File: src/rtl/int_res_mem_arbiter.sv
// Round-robin arbiter and access sequencer for the banked intermediate-result memory.
// One requester is served at a time. A double-width access becomes two consecutive
// single-word bank accesses (upper half at addr, lower half at addr+1).
module int_res_mem_arbiter #(
    parameter int NUM_REQ    = 3,
    parameter int NUM_BANKS  = 4,
    parameter int BANK_DEPTH = 14336,
    parameter int ADDR_W     = 16,
    parameter int DATA_W     = 15,
    parameter int BA_W       = 14
) (
    input  logic                                clk_i,
    input  logic                                rst_i,
    input  logic [NUM_REQ-1:0]                  req_i,
    input  logic [NUM_REQ-1:0]                  req_we_i,
    input  logic [NUM_REQ-1:0]                  req_width_i,
    input  logic [NUM_REQ-1:0][ADDR_W-1:0]      req_addr_i,
    input  logic [NUM_REQ-1:0][2*DATA_W-1:0]    req_wdata_i,
    output logic [NUM_REQ-1:0]                  gnt_o,
    output logic [NUM_REQ-1:0]                  rvalid_o,
    output logic [NUM_REQ-1:0]                  done_o,
    output logic [2*DATA_W-1:0]                 rdata_o,
    output logic                                addr_err_o,
    output logic [NUM_BANKS-1:0]                bank_en_o,
    output logic                                bank_we_o,
    output logic [BA_W-1:0]                     bank_addr_o,
    output logic [DATA_W-1:0]                   bank_wdata_o,
    input  logic [NUM_BANKS-1:0][DATA_W-1:0]    bank_rdata_i
);

    localparam int PTR_W  = (NUM_REQ > 1) ? $clog2(NUM_REQ) : 1;
    localparam int BANK_W = (NUM_BANKS > 1) ? $clog2(NUM_BANKS) : 1;
    localparam logic [ADDR_W:0] LIMIT = (ADDR_W+1)'(NUM_BANKS * BANK_DEPTH);

    localparam logic [2:0] S_IDLE   = 3'd0;
    localparam logic [2:0] S_ACC1   = 3'd1;
    localparam logic [2:0] S_ACC2   = 3'd2;
    localparam logic [2:0] S_RDWAIT = 3'd3;
    localparam logic [2:0] S_RESP   = 3'd4;

    // Bank index of a flat address (the address must already be in range).
    function automatic logic [BANK_W-1:0] dec_bank(input logic [ADDR_W:0] a);
        logic [31:0] a32;
        logic [BANK_W-1:0] b_sel;
        a32   = 32'(a);
        b_sel = '0;
        for (int b = 1; b < NUM_BANKS; b++)
            if (a32 >= 32'(b * BANK_DEPTH)) b_sel = BANK_W'(b);
        return b_sel;
    endfunction

    // In-bank word offset for a flat address in the given bank.
    function automatic logic [BA_W-1:0] dec_off(input logic [ADDR_W:0] a, input logic [BANK_W-1:0] b);
        logic [31:0] off;
        off = 32'(a) - 32'(b) * 32'(BANK_DEPTH);
        return off[BA_W-1:0];
    endfunction

    logic [2:0]           state_q, state_d;
    logic [PTR_W-1:0]     ptr_q, wsel_q, win;
    logic                 we_q, dw_q, err_q, found, grant;
    logic [ADDR_W-1:0]    addr_q;
    logic [2*DATA_W-1:0]  wdata_q, rdata_q;
    logic [DATA_W-1:0]    hi_q, lo_rd;
    logic [BANK_W-1:0]    last_bank_q, bank_sel;
    logic [ADDR_W:0]      acc_addr;
    logic                 oor, acc_active;

    // Round-robin search starting one past the last winner.
    always_comb begin
        found = 1'b0;
        win   = ptr_q;
        for (int k = 1; k <= NUM_REQ; k++) begin
            int idx;
            idx = (int'(ptr_q) + k) % NUM_REQ;
            if (!found && req_i[idx]) begin
                found = 1'b1;
                win   = PTR_W'(idx);
            end
        end
        // RESP doubles as an idle cycle so back-to-back grants lose no cycle.
        grant = (state_q == S_IDLE || state_q == S_RESP) && found && !rst_i;
        gnt_o = '0;
        if (grant) gnt_o[win] = 1'b1;
    end

    // Address decode and bank-side drive for the current access cycle.
    always_comb begin
        acc_addr   = (state_q == S_ACC2) ? ({1'b0, addr_q} + 1'b1) : {1'b0, addr_q};
        oor        = ({1'b0, addr_q} >= LIMIT) || (dw_q && (({1'b0, addr_q} + 1'b1) >= LIMIT));
        acc_active = ((state_q == S_ACC1) && !oor) || (state_q == S_ACC2);
        bank_sel   = dec_bank(acc_addr);
        bank_en_o    = '0;
        bank_addr_o  = '0;
        bank_wdata_o = '0;
        bank_we_o    = acc_active && we_q;
        if (acc_active) begin
            bank_en_o[bank_sel] = 1'b1;
            bank_addr_o         = dec_off(acc_addr, bank_sel);
            if (we_q)
                bank_wdata_o = ((state_q == S_ACC1) && dw_q) ? wdata_q[2*DATA_W-1:DATA_W]
                                                             : wdata_q[DATA_W-1:0];
        end
        lo_rd = bank_rdata_i[last_bank_q];
    end

    // Sequencer next state.
    always_comb begin
        state_d = state_q;
        case (state_q)
            S_IDLE, S_RESP: state_d = grant ? S_ACC1 : S_IDLE;
            S_ACC1: begin
                if (oor)        state_d = S_RESP;
                else if (dw_q)  state_d = S_ACC2;
                else if (!we_q) state_d = S_RDWAIT;
                else            state_d = S_RESP;
            end
            S_ACC2:   state_d = we_q ? S_RESP : S_RDWAIT;
            S_RDWAIT: state_d = S_RESP;
            default:  state_d = S_IDLE;
        endcase
    end

    // Response pulses are tied to the RESP state and the captured requester.
    always_comb begin
        rvalid_o = '0;
        done_o   = '0;
        if (state_q == S_RESP) begin
            rvalid_o[wsel_q] = !we_q;
            done_o[wsel_q]   = we_q;
        end
        addr_err_o = (state_q == S_RESP) && err_q;
        rdata_o    = rdata_q;
    end

    // State, request capture and read-data assembly.
    always_ff @(posedge clk_i) begin
        if (rst_i) begin
            state_q     <= S_IDLE;
            ptr_q       <= PTR_W'(NUM_REQ - 1);
            wsel_q      <= '0;
            we_q        <= 1'b0;
            dw_q        <= 1'b0;
            err_q       <= 1'b0;
            addr_q      <= '0;
            wdata_q     <= '0;
            rdata_q     <= '0;
            hi_q        <= '0;
            last_bank_q <= '0;
        end else begin
            state_q <= state_d;
            if (grant) begin
                ptr_q   <= win;
                wsel_q  <= win;
                we_q    <= req_we_i[win];
                dw_q    <= req_width_i[win];
                addr_q  <= req_addr_i[win];
                wdata_q <= req_wdata_i[win];
                err_q   <= 1'b0;
            end
            if (state_q == S_ACC1) begin
                err_q <= oor;
                if (oor && !we_q) rdata_q <= '0;
            end
            if (acc_active) last_bank_q <= bank_sel;
            // Upper half comes back while the second access is on the bus.
            if (state_q == S_ACC2) hi_q <= lo_rd;
            if (state_q == S_RDWAIT)
                rdata_q <= dw_q ? {hi_q, lo_rd} : {{DATA_W{lo_rd[DATA_W-1]}}, lo_rd};
        end
    end

endmodule
File: config.mk
export PLATFORM = ihp-sg13g2
export DESIGN_NAME = int_res_mem_arbiter
export DESIGN_NICKNAME = d
export VERILOG_FILES = /design/src/rtl/int_res_mem_arbiter.sv
export SDC_FILE = /design/constraint.sdc
export NUM_CORES = 1
export LEC_CHECK = 0
export BUFFER_PORTS_ARGS = -buffer_cell sg13g2_buf_2
export CORE_MARGIN = 22
export CORE_UTILIZATION = 45
export DETAILED_ROUTE_END_ITERATION = 7
export GPL_TIMING_DRIVEN = 0
export PLACE_DENSITY = 0.81
export SYNTH_ARGS = -nofsm -noshare
export SYNTH_HDL_FRONTEND = slang
export SYNTH_SLANG_ARGS = --single-unit
File: constraint.sdc
create_clock -name clk_i -period 1.87 [get_ports clk_i]
set_clock_uncertainty 0.1 [all_clocks]
set_input_delay 0.374 -clock clk_i [delete_from_list [all_inputs] [get_ports clk_i]]
set_output_delay 0.374 -clock clk_i [all_outputs]
set_load 0.05 [all_outputs]
Word level (Yosys, flattened, before mapping)
Index checks and enable logic that the tools add are counted.
Storage, ports and cells
  bits in registers: 103
  input port bits: 209
  output and inout bits: 74
  logic and storage cells: 122
Cells by class
  add/subtract/negate cells: 5
  multiply operators: 1
  div/mod/pow operators: 3
  order comparisons: 15
  equality and inequality tests: 4
  muxes and demuxes: 54
  bitwise operators: 2
  reduce and logical (&&, ||, !) cells: 27
Operator list (count)
  30-bit 2-to-1 mux: 5
  32-bit by 4-bit less-than comparator with 1-bit output (second input constant): 3
  32-bit by 3-bit remainder unit with 32-bit output (second input constant): 3
  30-bit binary-select mux with 2-bit select: 1
  15-bit 2-to-1 mux: 4
  17-bit by 16-bit >= comparator with 1-bit output (second input constant): 2
  16-bit binary-select mux with 2-bit select: 1
  15-bit binary-select mux with 2-bit select: 1
  1-bit 2-to-1 mux: 18
  3-bit 2-to-1 mux: 6
  16-bit by 1-bit adder with 17-bit output (second input constant): 1
  17-bit by 14-bit >= comparator with 1-bit output (second input constant): 1
  17-bit by 15-bit >= comparator with 1-bit output (second input constant): 1
  17-bit 2-to-1 mux: 1
  16-bit >= comparator (second input constant): 1
  16-bit 2-to-1 mux: 1
  14-bit 2-to-1 mux: 1
  14-bit subtractor: 1
  1-bit logical AND: 13
  2-bit by 3-bit less-than comparator with 1-bit output (second input constant): 4
  3-bit one-hot mux with 4 select lines: 1
  1-bit binary-select mux with 2-bit select: 5
  2-bit 2-to-1 mux: 5
  2-bit by 2-bit adder with 3-bit output (second input constant): 2
  15 further kinds: 29

Depth between registers and ports, before layout
Gate-level depths: netlist of run 1.
  depth in word-level cells: 17
  gate-level depth with buffers: 11
  gate-level depth less buffers: 6

Least setup slack after synthesis of run 1
Ideal clock, no wire load.
  path kind: flip-flop to output port
  start: register addr_q[1]
  end: output port bank_en_o[1]
  data arrival time: 1.584 ns
  required time: 1.396 ns
  slack: -0.188 ns
  cell stages (with the launch flop): 10
  buffers on the path: 3
  path through: dfrbpq_1 > buf_8 > nand4_1 > buf_2 > or2_1 > buf_1 > nor2_2 > o21ai_1 > and3_1 > nor4_1
On the way
  cells in the longest elaborated chain, start to end: 11
  elaborated cells between the ends (all ways): 21
  classes of those cells: add/sub: 1; order compare: 7; mux: 7; reduce/logical: 6
Ends and longest elaborated chain
  start, declared: RTL line 62  | logic [ADDR_W-1:0] addr_q;
  start signal, assigned: RTL line 157  | addr_q <= req_addr_i[win];
  16-bit by 1-bit adder with 17-bit output: RTL line 89, 90
  17-bit 2-to-1 mux: RTL line 89  | acc_addr = (state_q == S_ACC2) ? ({1'b0, addr_q} + 1'b1) : {1'b0, addr_q};
  17-bit by 14-bit >= comparator with 1-bit output: RTL line 48  | if (a32 >= 32'(b * BANK_DEPTH)) b_sel = BANK_W'(b);
  1-bit 2-to-1 mux: RTL line 48
  2-bit 2-to-1 mux (2 in a row): RTL line 48
  2-bit by 3-bit less-than comparator with 1-bit output (implied by the code) / 2-bit by 1-bit >= comparator with 1-bit output (equally long branches): RTL line 98  | bank_en_o[bank_sel] = 1'b1;
  1-bit logical AND (implied by the code): RTL line 98
  1-bit 2-to-1 mux (implied by the code): RTL line 98
  1-bit demux with 2-bit select: RTL line 98
  4-bit 2-to-1 mux *: RTL line 97  | if (acc_active) begin
  end, declared: RTL line 24  | output logic [NUM_BANKS-1:0] bank_en_o,
Every way passes the cells marked *; elsewhere a longest branch is shown, timed or not.

Worst setup path after layout of run 1
  start: register state_q[0]
  end: output port bank_wdata_o[9]
On the way
  cells in the longest elaborated chain, start to end: 5
  elaborated cells between the ends (all ways): 8
  classes of those cells: eq/ne: 2; mux: 3; reduce/logical: 3
Ends and longest elaborated chain
  start, declared: RTL line 59  | logic [2:0] state_q, state_d;
  start signal, assigned: RTL line 151  | state_q <= state_d;
  3-bit by 1-bit == test with 1-bit output: RTL line 91, 101
  1-bit logical AND: RTL line 101  | bank_wdata_o = ((state_q == S_ACC1) && dw_q) ? wdata_q[2*DATA_W-1:DATA_W]
  15-bit 2-to-1 mux: RTL line 101
  15-bit 2-to-1 mux: RTL line 100  | if (we_q)
  15-bit 2-to-1 mux *: RTL line 97
  end, declared: RTL line 27  | output logic [DATA_W-1:0] bank_wdata_o,
Marks and branches as above.

==> metrics.txt, run 1 <==
# TYPE chip_impl_metric gauge
chip_impl_info{name="run_status",value="complete, but fails checks"} 1
chip_impl_info{name="violated_checks",value="fanout limit, setup timing"} 1
chip_impl_metric{name="hold_buffer_count_at_cts",unit=""} 0
chip_impl_metric{name="chipWidth",unit="µm"} 203.3
chip_impl_metric{name="placeableCoreArea",unit="µm²"} 24620
chip_impl_metric{name="fanout_violations",unit=""} 1
chip_impl_info{name="root_driver",value="sg13g2_buf_8"} 1
chip_impl_metric{name="max_slew_margin",unit="%"} 84.70
chip_impl_metric{name="first_global_vias",unit=""} 7615
chip_impl_metric{name="io_buffers",unit=""} 280
chip_impl_metric{name="ir_worst_vdd",unit="V"} 0.01552
chip_impl_info{name="rr_startpoint",value="ptr_q[1]"} 1
chip_impl_info{name="tritoncts_clock_tree",value="done"} 1
chip_impl_metric{name="gp_congestion",unit=""} 0.6380
chip_impl_metric{name="final_core_util",unit="%"} 71.95
chip_impl_metric{name="detail_route.wl_per_cell",unit="µm"} 30.70
chip_impl_metric{name="placement_rows",unit=""} 41
chip_impl_metric{name="grt_first_pass_wirelength",unit="µm"} 57610
chip_impl_metric{name="post_route_cells_drive_above_1_share",unit="%"} 33.13
chip_impl_metric{name="viasPerCell",unit=""} 6.080
chip_impl_info{name="reg2reg_to",value="addr_q[7]"} 1
chip_impl_info{name="rsz_0062_raised_after_global_routing",value="true"} 1
chip_impl_metric{name="period_share",unit="%"} 119.4
chip_impl_metric{name="cp_data_required_time",unit="ns"} 1.40
chip_impl_metric{name="die-height",unit="µm"} 203.3
chip_impl_metric{name="synth_warnings",unit=""} 1
chip_impl_metric{name="post_route_non_filler_standard_cell_count",unit=""} 1295
chip_impl_info{name="hold_start",value="req_addr_i[38]"} 1
chip_impl_metric{name="initialDrtViolationCount",unit=""} 672
chip_impl_metric{name="total_cts_buffers",unit=""} 17
chip_impl_metric{name="fin_crit",unit="ns"} 2.232
chip_impl_metric{name="clk-insertion-delay-late",unit="ns"} 0.30
chip_impl_info{name="worstSetupPathType",value="register to output port"} 1
chip_impl_info{name="hold-path-endpoint",value="addr_q[6]"} 1
chip_impl_metric{name="antenna-diode-count",unit=""} 0
chip_impl_metric{name="slew_viol_final",unit=""} 0
chip_impl_metric{name="final_setup_violations",unit=""} 34
chip_impl_metric{name="ant_nets",unit=""} 0
chip_impl_metric{name="path_clk_slew",unit="ns"} 0.03
chip_impl_metric{name="max_slew.worst_pin.slew",unit="ns"} 0.3837
chip_impl_metric{name="pwr_density_cell",unit="nW/µm²"} 629.6
chip_impl_metric{name="floorplan.io_pins",unit=""} 283
chip_impl_metric{name="postLayoutSetupSlackWorst",unit="ns"} -0.3619
chip_impl_metric{name="worst-r2r-cell-count",unit=""} 10
chip_impl_metric{name="drtPass1Iterations",unit=""} 4
chip_impl_info{name="hold_class",value="input port to register"} 1
chip_impl_metric{name="grt_start_max_net_pins",unit=""} 17
chip_impl_metric{name="design.die.area",unit="µm²"} 41330
chip_impl_metric{name="drc",unit=""} 0
chip_impl_metric{name="synthesis.instances",unit=""} 752
chip_impl_info{name="startpoint_type",value="register"} 1
chip_impl_metric{name="dpl.cell_count",unit=""} 1194
chip_impl_metric{name="path_max_fanout",unit=""} 8
chip_impl_metric{name="syn-cell-area",unit="µm²"} 11420
chip_impl_metric{name="power.static_leakage",unit="µW"} 0.5814
chip_impl_metric{name="ff2ff_setup_slack",unit="ns"} 0.06
chip_impl_metric{name="floorplan.tapcells",unit=""} 0
chip_impl_metric{name="critical_path_arrival",unit="ns"} 1.76
chip_impl_metric{name="globalRouteTotalUtil",unit="%"} 12.50
chip_impl_metric{name="areaGrowthSynthToFinish",unit="%"} 55.16
chip_impl_metric{name="floorplan.initialDensity",unit="%"} 46.37
chip_impl_info{name="cp-end-kind",value="output port"} 1
chip_impl_metric{name="hold_viol",unit=""} 0
chip_impl_metric{name="holdWs",unit="ns"} 0.1580
chip_impl_metric{name="hold-path-cell-count",unit=""} 2
chip_impl_metric{name="netlist-cell-type-count",unit=""} 34
chip_impl_metric{name="grt_overflow_total",unit=""} 0
chip_impl_metric{name="finalNetCount",unit=""} 1496
chip_impl_metric{name="syn-mean-instance-area",unit="µm²"} 15.18
chip_impl_metric{name="yosys_register_bits",unit=""} 102
chip_impl_metric{name="max-cap-violations",unit=""} 0
chip_impl_metric{name="clock_sinks",unit=""} 102
chip_impl_metric{name="htree_num_levels",unit=""} 4
chip_impl_metric{name="area.sequential",unit="µm²"} 5017
chip_impl_metric{name="seq_area_frac_synth",unit="%"} 43.77
chip_impl_metric{name="clock_path_buffers",unit=""} 2
chip_impl_info{name="layout_common_cells",value="sg13g2_buf_2, sg13g2_buf_1, sg13g2_tiehi"} 1
chip_impl_metric{name="detailroute.via_count",unit=""} 7874
chip_impl_info{name="layout.cells.most_common",value="sg13g2_buf_2"} 1
chip_impl_metric{name="detailed_place_hpwl",unit="µm"} 30450
chip_impl_metric{name="clock.fmax",unit="MHz"} 448.1
chip_impl_metric{name="wirelength",unit="µm"} 39760
chip_impl_metric{name="multi_input_comb_area",unit="µm²"} 5599
chip_impl_metric{name="fillerInstances",unit=""} 1127
chip_impl_metric{name="totalPowerFinal",unit="µW"} 11150
chip_impl_metric{name="initial_antenna_violation_count",unit=""} 0
-- cell usage after synthesis (all sizes together) --
master / count / area [µm²]
nor3: 12 / 116.1
nand3b: 1 / 12.70
tiehi: 1 / 7.258
xor2: 1 / 14.52
dfrbpq: 102 / 4997
a221oi: 47 / 682.2
or3: 3 / 38.10
buf: 73 / 658.6
o21ai: 41 / 372.0
mux4: 15 / 571.5
and4: 2 / 29.03
and3: 2 / 25.40
inv: 65 / 353.8
a22oi: 71 / 770.3
nand4: 9 / 97.98
xnor2: 7 / 101.6
nand2: 100 / 733.0
a21o: 8 / 101.6
nor4: 10 / 130.6
nand2b: 6 / 54.43
and2: 14 / 127.0
nor2: 41 / 312.1
nand3: 13 / 117.9
or2: 5 / 45.36
a21oi: 98 / 899.9
nor2b: 5 / 45.36
-- kinds of logic after synthesis --
logic type	Yosys count	share of synthesized area [%]
other cells	1	0.06358
xor+xnor	8	1.017
compound gates	265	24.76
flops	102	43.77
mux	15	5.007
buf+inv	138	8.869
simple gates	223	16.51
-- power by group --
part	switching [µW]	internal (µW)	total, µW
Clock	663	1300	1960
Sequential	255	3870	4130
Combinational	2890	2170	5060
Total	3810	7340	11200
-- cell type report --
| type | instances | share of cell area, % |
|---|---|---|
| multi-input combinational | 511 | 31.61 |
| sequential | 102 | 28.32 |
| timing repair buffer | 421 | 25.85 |
| clock buffer | 17 | 4.230 |
| tie | 102 | 4.179 |
| buffer | 67 | 3.482 |
| inverter | 65 | 2.028 |
| clock inverter | 10 | 0.3073 |
-- critical path: stages, from the launching register on --
cell and delay (ns):
sg13g2_dfrbpq_1 0.19, sg13g2_buf_8 0.09, sg13g2_nor2b_2 0.14, sg13g2_nand2_2 0.08
sg13g2_buf_1 0.10, sg13g2_nor2_2 0.15, sg13g2_buf_1 0.17, sg13g2_buf_1 0.20
sg13g2_nand2_1 0.13, sg13g2_a21oi_2 0.11, sg13g2_buf_8 0.11
-- per-stage QoR --
step,setup slack [ns],TNS (ns),instance area (µm²)
global placement,-0.1378,-1.843,14760
CTS,-0.3953,-17.26,17340
detailed placement,-0.8875,-15.88,15210
global route,-0.5021,-14.71,17720
finish,-0.3619,-10.08,17720
floorplan,-0.08960,-0.08960,12220
-- how the worst max path moves through the flow --
stage | start | endpoint | slack, ns | depth (start not counted)
2_1_floorplan | addr_q[0] | bank_addr_o[13] | -0.09 | 9
3_5_place_dp | addr_q[12] | bank_wdata_o[13] | -0.89 | 15
3_3_place_gp | addr_q[3] | bank_wdata_o[10] | -0.14 | 11
6_report | state_q[0] | bank_wdata_o[9] | -0.36 | 10
4_1_cts | addr_q[15] | bank_wdata_o[13] | -0.40 | 14
5_1_grt | addr_q[12] | bank_addr_o[13] | -0.50 | 12
-- registers in the layout, summed over array words and instances (netlist names) --
| signal | count |
|---|---|
| last_bank_q | 2 |
| err_q | 1 |
| wdata_q | 30 |
| addr_q | 16 |
| hi_q | 15 |
| state_q | 3 |
| we_q | 1 |
| rdata_o | 30 |
| dw_q | 1 |
| ptr_q | 2 |
| wsel_q | 1 |
-- what timing repair did --
item	in CTS	in global routing
setup buffers	74	25
resized for setup	131	62
pin swaps	27	30
endpoints found under the setup margin	39	90
-- metal layers --
layer   up-vias  share of wire, %  global-route usage (%)  wire length, µm
Metal1     3795                 -                       -                -
Metal2     3571                50                   32.03            19750
Metal3      497                42                   18.43            16640
Metal4       11               8.4                   1.215             3328
Metal5        -             0.096                       0               38
Power figures use the tool's default switching activity.
==> run 2: changes to the inputs <==
clock period = 2.8 ns   (was 1.87 ns; I/O delays follow)
==> run 2 against run 1 <==
The flow finishes with violations (fanout limit). Critical endpoint unchanged. Largest cell class unchanged. Wire length down 7.7%. Critical path depth up 5. Global-route usage is 1.0 points lower. Critical path type unchanged. Sequential power is 34% lower. Worst hold slack better by 0.026 ns. Sequential share of layout area grew 2.6 points. Via count decreased by 7.3%. Count of clock-buffer cells in the layout unchanged. Largest power group unchanged.
==> metrics.txt, run 2 (synthesized netlist as in run 1, its figures left out) <==
# TYPE chip_impl_metric gauge
chip_impl_info{name="run_status",value="complete, but fails checks"} 1
chip_impl_info{name="violated_checks",value="fanout limit"} 1
chip_impl_metric{name="viasPerCell",unit=""} 5.947
chip_impl_info{name="tritoncts_clock_tree",value="done"} 1
chip_impl_metric{name="detailed_place_hpwl",unit="µm"} 30440
chip_impl_metric{name="fin_tns_setup",unit="ns"} 0
chip_impl_metric{name="hold-path-cell-count",unit=""} 2
chip_impl_metric{name="clk-insertion-delay-late",unit="ns"} 0.30
chip_impl_metric{name="postLayoutSetupSlackWorst",unit="ns"} 0.1184
chip_impl_metric{name="die-height",unit="µm"} 203.3
chip_impl_metric{name="finalNetCount",unit=""} 1428
chip_impl_info{name="startpoint_type",value="register"} 1
chip_impl_metric{name="fin_crit",unit="ns"} 2.682
chip_impl_info{name="rr_startpoint",value="ptr_q[1]"} 1
chip_impl_metric{name="power.static_leakage",unit="µW"} 0.6263
chip_impl_info{name="rsz_0062_raised_after_global_routing",value="false"} 1
chip_impl_metric{name="critical_path_arrival",unit="ns"} 2.02
chip_impl_metric{name="initial_antenna_violation_count",unit=""} 0
chip_impl_metric{name="first_global_vias",unit=""} 7132
chip_impl_metric{name="globalRouteTotalUtil",unit="%"} 11.46
chip_impl_metric{name="path_max_fanout",unit=""} 8
chip_impl_metric{name="path_clk_slew",unit="ns"} 0.03
chip_impl_metric{name="chipWidth",unit="µm"} 203.3
chip_impl_metric{name="grt_overflow_total",unit=""} 0
chip_impl_metric{name="floorplan.initialDensity",unit="%"} 46.37
chip_impl_metric{name="final_setup_violations",unit=""} 0
chip_impl_metric{name="hold_buffer_count_at_cts",unit=""} 0
chip_impl_metric{name="fanout_violations",unit=""} 1
chip_impl_metric{name="route.metal4.wl",unit="µm"} 2239
chip_impl_metric{name="io_buffers",unit=""} 280
chip_impl_metric{name="antenna-diode-count",unit=""} 0
chip_impl_metric{name="design.die.area",unit="µm²"} 41330
chip_impl_metric{name="ant_nets",unit=""} 0
chip_impl_metric{name="detailedPlace.worstSlack",unit="ns"} -0.1358
chip_impl_metric{name="hold_viol",unit=""} 0
chip_impl_metric{name="initialDrtViolationCount",unit=""} 502
chip_impl_info{name="reg2reg_to",value="wdata_q[22]"} 1
chip_impl_metric{name="fillerInstances",unit=""} 1293
chip_impl_metric{name="cp_data_required_time",unit="ns"} 2.14
chip_impl_metric{name="grt_start_max_net_pins",unit=""} 17
chip_impl_metric{name="ir_worst_vdd",unit="V"} 0.008914
chip_impl_metric{name="drtPass1Iterations",unit=""} 4
chip_impl_metric{name="clock.fmax",unit="MHz"} 372.9
chip_impl_metric{name="ff2ff_setup_slack",unit="ns"} 0.94
chip_impl_info{name="hold_class",value="register to register"} 1
chip_impl_info{name="hold-path-endpoint",value="rdata_o[18]"} 1
chip_impl_metric{name="totalPowerFinal",unit="µW"} 6807
chip_impl_info{name="hold_start",value="rdata_o[18]"} 1
chip_impl_metric{name="gp_congestion",unit=""} 0.6334
chip_impl_metric{name="max_slew.worst_pin.slew",unit="ns"} 0.3887
chip_impl_info{name="worstSetupPathType",value="register to output port"} 1
chip_impl_metric{name="dr_wl_metal3",unit="µm"} 15820
chip_impl_info{name="root_driver",value="sg13g2_buf_8"} 1
chip_impl_metric{name="areaGrowthSynthToFinish",unit="%"} 41.52
chip_impl_metric{name="detailroute.via_count",unit=""} 7297
chip_impl_metric{name="placement_rows",unit=""} 41
chip_impl_metric{name="worst-r2r-cell-count",unit=""} 11
chip_impl_metric{name="grt_first_pass_wirelength",unit="µm"} 53240
chip_impl_metric{name="post_route_cells_drive_above_1_share",unit="%"} 28.36
chip_impl_metric{name="detail_route.wl_per_cell",unit="µm"} 29.91
chip_impl_info{name="layout_common_cells",value="sg13g2_buf_2, sg13g2_buf_1, sg13g2_dfrbpq_1, sg13g2_tiehi, sg13g2_nand2_1"} 1
chip_impl_metric{name="metal2_length",unit="µm"} 18640
chip_impl_metric{name="wirelength",unit="µm"} 36700
chip_impl_metric{name="pwr_density_cell",unit="nW/µm²"} 421.2
chip_impl_metric{name="slew_viol_final",unit=""} 0
chip_impl_metric{name="clock_sinks",unit=""} 102
chip_impl_metric{name="drc",unit=""} 0
chip_impl_metric{name="period_share",unit="%"} 95.77
chip_impl_metric{name="placeableCoreArea",unit="µm²"} 24620
chip_impl_info{name="cp-end-kind",value="output port"} 1
chip_impl_metric{name="max_slew_margin",unit="%"} 84.50
chip_impl_metric{name="clock_path_buffers",unit=""} 2
chip_impl_metric{name="htree_num_levels",unit=""} 4
chip_impl_metric{name="floorplan.io_pins",unit=""} 283
chip_impl_metric{name="total_cts_buffers",unit=""} 17
chip_impl_metric{name="floorplan.tapcells",unit=""} 0
chip_impl_info{name="layout.cells.most_common",value="sg13g2_buf_2"} 1
chip_impl_metric{name="max-cap-violations",unit=""} 0
==> run 2: how the worst max path moves through the flow <==
stage                from               end  slack (ns)  depth (start not counted)
2_1_floorplan   addr_q[1]      bank_en_o[1]        0.56                          9
3_3_place_gp     req_i[1]          gnt_o[2]        0.52                          8
3_5_place_dp   addr_q[15]  bank_wdata_o[12]       -0.14                         15
4_1_cts        addr_q[15]  bank_wdata_o[12]       0.002                         15
5_1_grt        addr_q[15]   bank_wdata_o[9]        0.01                         15
6_report       addr_q[15]   bank_wdata_o[9]        0.12                         15
==> run 2: cell type report <==
class                   instances  area, µm²  share of cell area (%)
plain buffers                  73      658.6                   4.076
clock buffers                  17      749.3                   4.637
clock inverters                10      54.43                  0.3369
inverters                      65      353.8                   2.190
multi-input cells             511       5441                   33.67
flip-flops and latches        102       4997                   30.92
tie cells                     102      740.3                   4.581
repair buffers                347       3164                   19.58
==> run 2: through the flow <==
stage          area [µm²]  utilization [%]  hold slack, ns  std cells
3_5_place_dp        15140            61.49          0.1761       1195
3_3_place_gp        14690            59.66          0.1707       1133
5_1_grt             16160            65.63          0.2000       1227
4_1_cts             15980            64.92          0.1870       1223
2_1_floorplan       12150                -          0.1786        853
6_report            16160            65.63          0.1838       1227
==> run 2: critical path, cell delays in order, from the launching register on <==
cell             delay (ns)
sg13g2_dfrbpq_1        0.17
sg13g2_buf_2           0.07
sg13g2_buf_2           0.11
sg13g2_and4_1          0.12
sg13g2_and2_1          0.09
sg13g2_a221oi_1        0.14
sg13g2_buf_4           0.13
sg13g2_buf_4           0.12
sg13g2_or2_1           0.10
sg13g2_buf_8           0.09
sg13g2_buf_8           0.08
sg13g2_nand2_2         0.07
sg13g2_buf_8           0.10
sg13g2_buf_4           0.10
sg13g2_a21oi_1         0.08
sg13g2_buf_4           0.14
==> run 2: layer usage <==
layer | GRT usage [%] | share of wire [%] | vias up
Metal1 | - | - | 3649
Metal2 | 28.86 | 51 | 3338
Metal3 | 17.68 | 43 | 310
Metal5 | 0 | 0 | -
Metal4 | 0.6074 | 6.1 | 0
==> run 2: power by group <==
part	switching (µW)	total (µW)	internal [µW]
logic	1740	2760	1010
registers	163	2740	2570
clock network	447	1310	866
total	2350	6810	4450
==> run 2: repair_timing <==
item,4_1_cts,5_1_grt
endpoints found under the setup margin,19,14
setup buffers,1,4
gates resized for setup,10,22
pin swaps,1,1
==> run 3: changes to the inputs <==
BUFFER_PORTS_ARGS = default   (was -buffer_cell sg13g2_buf_2)
CAP_MARGIN = 20   (was default)
CORE_MARGIN = 35   (was 22)
DONT_BUFFER_PORTS = 1   (was default)
PLACE_DENSITY = 0.68   (was 0.81)
==> run 3 against run 2 <==
The flow still finishes with violations (fanout limit). Clock power hardly changed. Combinational power is 9.4% lower. Setup slack got worse by 0.021 ns. Register-to-register slack lost 0.06 ns. Critical path depth decreased by 7. Final cell count decreased by 22%. Critical endpoint is now bank_addr_o[13]. Worst hold slack improved by 0.014 ns. Sequential share of layout area is 5.7 points higher. Fmax fell by 0.79%. Sequential power is 2% higher. Utilization is 10 points lower.
==> metrics.txt, run 3 (synthesized netlist as in run 1, its figures left out) <==
# TYPE chip_impl_metric gauge
chip_impl_info{name="run_status",value="complete, but fails checks"} 1
chip_impl_metric{name="wirelength",unit="µm"} 37480
chip_impl_metric{name="total_cts_buffers",unit=""} 17
chip_impl_metric{name="critical_path_arrival",unit="ns"} 2.04
chip_impl_metric{name="initialDrtViolationCount",unit=""} 344
chip_impl_info{name="reg2reg_to",value="dw_q"} 1
chip_impl_metric{name="finalNetCount",unit=""} 1152
chip_impl_metric{name="die-height",unit="µm"} 229.3
chip_impl_metric{name="path_max_fanout",unit=""} 6
chip_impl_metric{name="htree_num_levels",unit=""} 4
chip_impl_info{name="startpoint_type",value="register"} 1
chip_impl_metric{name="dr_wl_metal3",unit="µm"} 16740
chip_impl_metric{name="globalRouteTotalUtil",unit="%"} 9.257
chip_impl_info{name="cp-end-kind",value="output port"} 1
chip_impl_metric{name="fillerInstances",unit=""} 1389
chip_impl_metric{name="areaGrowthSynthToFinish",unit="%"} 19.58
chip_impl_metric{name="design.die.area",unit="µm²"} 52570
chip_impl_metric{name="worst-r2r-cell-count",unit=""} 11
chip_impl_info{name="layout_common_cells",value="sg13g2_buf_1, sg13g2_dfrbpq_1, sg13g2_tiehi"} 1
chip_impl_metric{name="gp_congestion",unit=""} 0.6084
chip_impl_metric{name="initial_antenna_violation_count",unit=""} 0
chip_impl_metric{name="post_route_non_filler_standard_cell_count",unit=""} 951
chip_impl_metric{name="holdWs",unit="ns"} 0.1977
chip_impl_info{name="hold-path-endpoint",value="hi_q[6]"} 1
chip_impl_metric{name="chipWidth",unit="µm"} 229.3
chip_impl_metric{name="clock_sinks",unit=""} 102
chip_impl_metric{name="detailroute.via_count",unit=""} 6263
chip_impl_metric{name="viasPerCell",unit=""} 6.586
chip_impl_metric{name="placeableCoreArea",unit="µm²"} 24620
chip_impl_metric{name="clock.fmax",unit="MHz"} 370.0
chip_impl_metric{name="area.sequential",unit="µm²"} 4997
chip_impl_metric{name="fin_crit",unit="ns"} 2.703
chip_impl_metric{name="drtPass1Iterations",unit=""} 5
chip_impl_info{name="worstSetupPathType",value="register to output port"} 1
chip_impl_metric{name="grt_first_pass_wirelength",unit="µm"} 52110
chip_impl_metric{name="seq_power_share",unit="%"} 42.3
chip_impl_metric{name="power_frac_clock",unit="%"} 20.0
chip_impl_info{name="hold_start",value="hi_q[6]"} 1
chip_impl_metric{name="ant_nets",unit=""} 0
chip_impl_metric{name="drc",unit=""} 0
chip_impl_metric{name="floorplan.io_pins",unit=""} 283
chip_impl_metric{name="first_global_vias",unit=""} 6321
chip_impl_metric{name="antenna-diode-count",unit=""} 0
chip_impl_info{name="hold_class",value="register to register"} 1
chip_impl_metric{name="detailed_place_hpwl",unit="µm"} 31960
chip_impl_metric{name="post_route_cells_drive_above_1_share",unit="%"} 8.412
chip_impl_metric{name="path_clk_slew",unit="ns"} 0.03
chip_impl_metric{name="cellInternalPower",unit="µW"} 4313
chip_impl_info{name="rsz_0062_raised_after_global_routing",value="true"} 1
chip_impl_metric{name="clock_path_buffers",unit=""} 2
chip_impl_info{name="rr_startpoint",value="ptr_q[1]"} 1
chip_impl_metric{name="floorplan.initialDensity",unit="%"} 46.37
chip_impl_metric{name="max_slew_margin",unit="%"} 51.77
chip_impl_metric{name="floorplan.tapcells",unit=""} 0
chip_impl_metric{name="max-cap-violations",unit=""} 0
chip_impl_metric{name="grt_overflow_total",unit=""} 0
chip_impl_metric{name="route.metal4.wl",unit="µm"} 1179
chip_impl_metric{name="power.static_leakage",unit="µW"} 0.7476
chip_impl_info{name="layout.cells.most_common",value="sg13g2_buf_1"} 1
chip_impl_metric{name="ir_worst_vdd",unit="V"} 0.006993
chip_impl_metric{name="ff2ff_setup_slack",unit="ns"} 0.88
chip_impl_info{name="tritoncts_clock_tree",value="done"} 1
chip_impl_metric{name="period_share",unit="%"} 96.53
chip_impl_metric{name="pwr-share-comb",unit="%"} 37.7
chip_impl_metric{name="cp_data_required_time",unit="ns"} 2.14
chip_impl_metric{name="dpl.cell_count",unit=""} 913
chip_impl_metric{name="max_slew.worst_pin.slew",unit="ns"} 1.209
chip_impl_metric{name="final_setup_violations",unit=""} 0
chip_impl_metric{name="grt_start_max_net_pins",unit=""} 17
chip_impl_metric{name="metal2_length",unit="µm"} 19560
chip_impl_metric{name="hold_viol",unit=""} 0
chip_impl_info{name="violated_checks",value="fanout limit"} 1
chip_impl_metric{name="fin_tns_setup",unit="ns"} 0
chip_impl_metric{name="multi_input_comb_area",unit="µm²"} 5514
chip_impl_metric{name="final_core_util",unit="%"} 55.45
chip_impl_metric{name="clk-insertion-delay-late",unit="ns"} 0.30
chip_impl_metric{name="fanout_violations",unit=""} 1
chip_impl_metric{name="fraction_of_power_spent_switching_nets",unit="%"} 34.91
chip_impl_info{name="root_driver",value="sg13g2_buf_8"} 1
chip_impl_metric{name="placement_rows",unit=""} 41
chip_impl_metric{name="switchingPower",unit="µW"} 2314
chip_impl_metric{name="slew_viol_final",unit=""} 0
chip_impl_metric{name="hold-path-cell-count",unit=""} 2
chip_impl_metric{name="pwr_density_cell",unit="nW/µm²"} 485.5
chip_impl_metric{name="detail_route.wl_per_cell",unit="µm"} 39.41
chip_impl_metric{name="io_buffers",unit=""} 0
[run 3: cell count changes in the layout (fill, tap and decap cells not counted), sizes merged]
| cell | previous run | this run |
|---|---|---|
| buf | 437 | 161 |
[run 3: routing by layer]
metal | share of wire, % | global-route usage, % | vias to the layer above
Metal1 | - | - | 3093
Metal2 | 52 | 22.96 | 2967
Metal3 | 45 | 14.79 | 203
Metal4 | 3.1 | 0.1075 | 0
Metal5 | 0 | 0 | -
[run 3: power by group through the flow]
stage / clock network [µW] / logic [µW] / registers, µW
4_1_cts: 1340 / 2450 / 2810
3_3_place_gp: 0 / 2210 / 2820
3_5_place_dp: 0 / 2390 / 2820
2_1_floorplan: 0 / 1710 / 2760
5_1_grt: 1390 / 2760 / 2840
6_report: 1320 / 2500 / 2800
[run 3: worst max path at each step]
| stage | endpoint | start | cells past startpoint |
|---|---|---|---|
| after detailed placement | bank_wdata_o[9] | addr_q[15] | 14 |
| after global routing | bank_addr_o[13] | addr_q[3] | 8 |
| after CTS | bank_addr_o[13] | addr_q[3] | 8 |
| after global placement | bank_en_o[1] | addr_q[3] | 8 |
| final | bank_addr_o[13] | addr_q[3] | 8 |
| after floorplan | bank_en_o[1] | addr_q[1] | 9 |
[run 3: timing repair]
action | 4_1_cts | 5_1_grt
setup buffers | 3 | 6
hold buffers | 0 | 0
endpoints found under the setup margin | 27 | 15
pin swaps | 5 | 6
gates resized for setup | 27 | 4
[run 3: metrics by stage]
stage | instance area (µm²) | setup slack, ns | power (µW)
floorplan | 12150 | 0.5557 | 4471
global placement | 12150 | 0.2646 | 5025
detailed placement | 12590 | -0.2941 | 5217
CTS | 13550 | 0.004584 | 6600
global route | 13650 | -0.08408 | 6979
finish | 13650 | 0.09716 | 6628
[run 3: layout make-up]
class	instances	area share [%]
clock buffers	17	5.488
inverters	65	2.591
flip-flops and latches	102	36.60
clock inverters	10	0.3987
repair buffers	71	4.292
tie cells	102	5.422
plain buffers	73	4.824
multi-input cells	511	40.39
[run 3: critical path: stages (launching register included)]
cell and delay, ns:
sg13g2_dfrbpq_1 0.24, sg13g2_nand4_1 0.14, sg13g2_buf_2 0.14, sg13g2_or2_1 0.11, sg13g2_buf_1 0.12, sg13g2_nor2_2 0.16
sg13g2_nor2_1 0.06, sg13g2_or3_1 0.15, sg13g2_a221oi_1 0.61
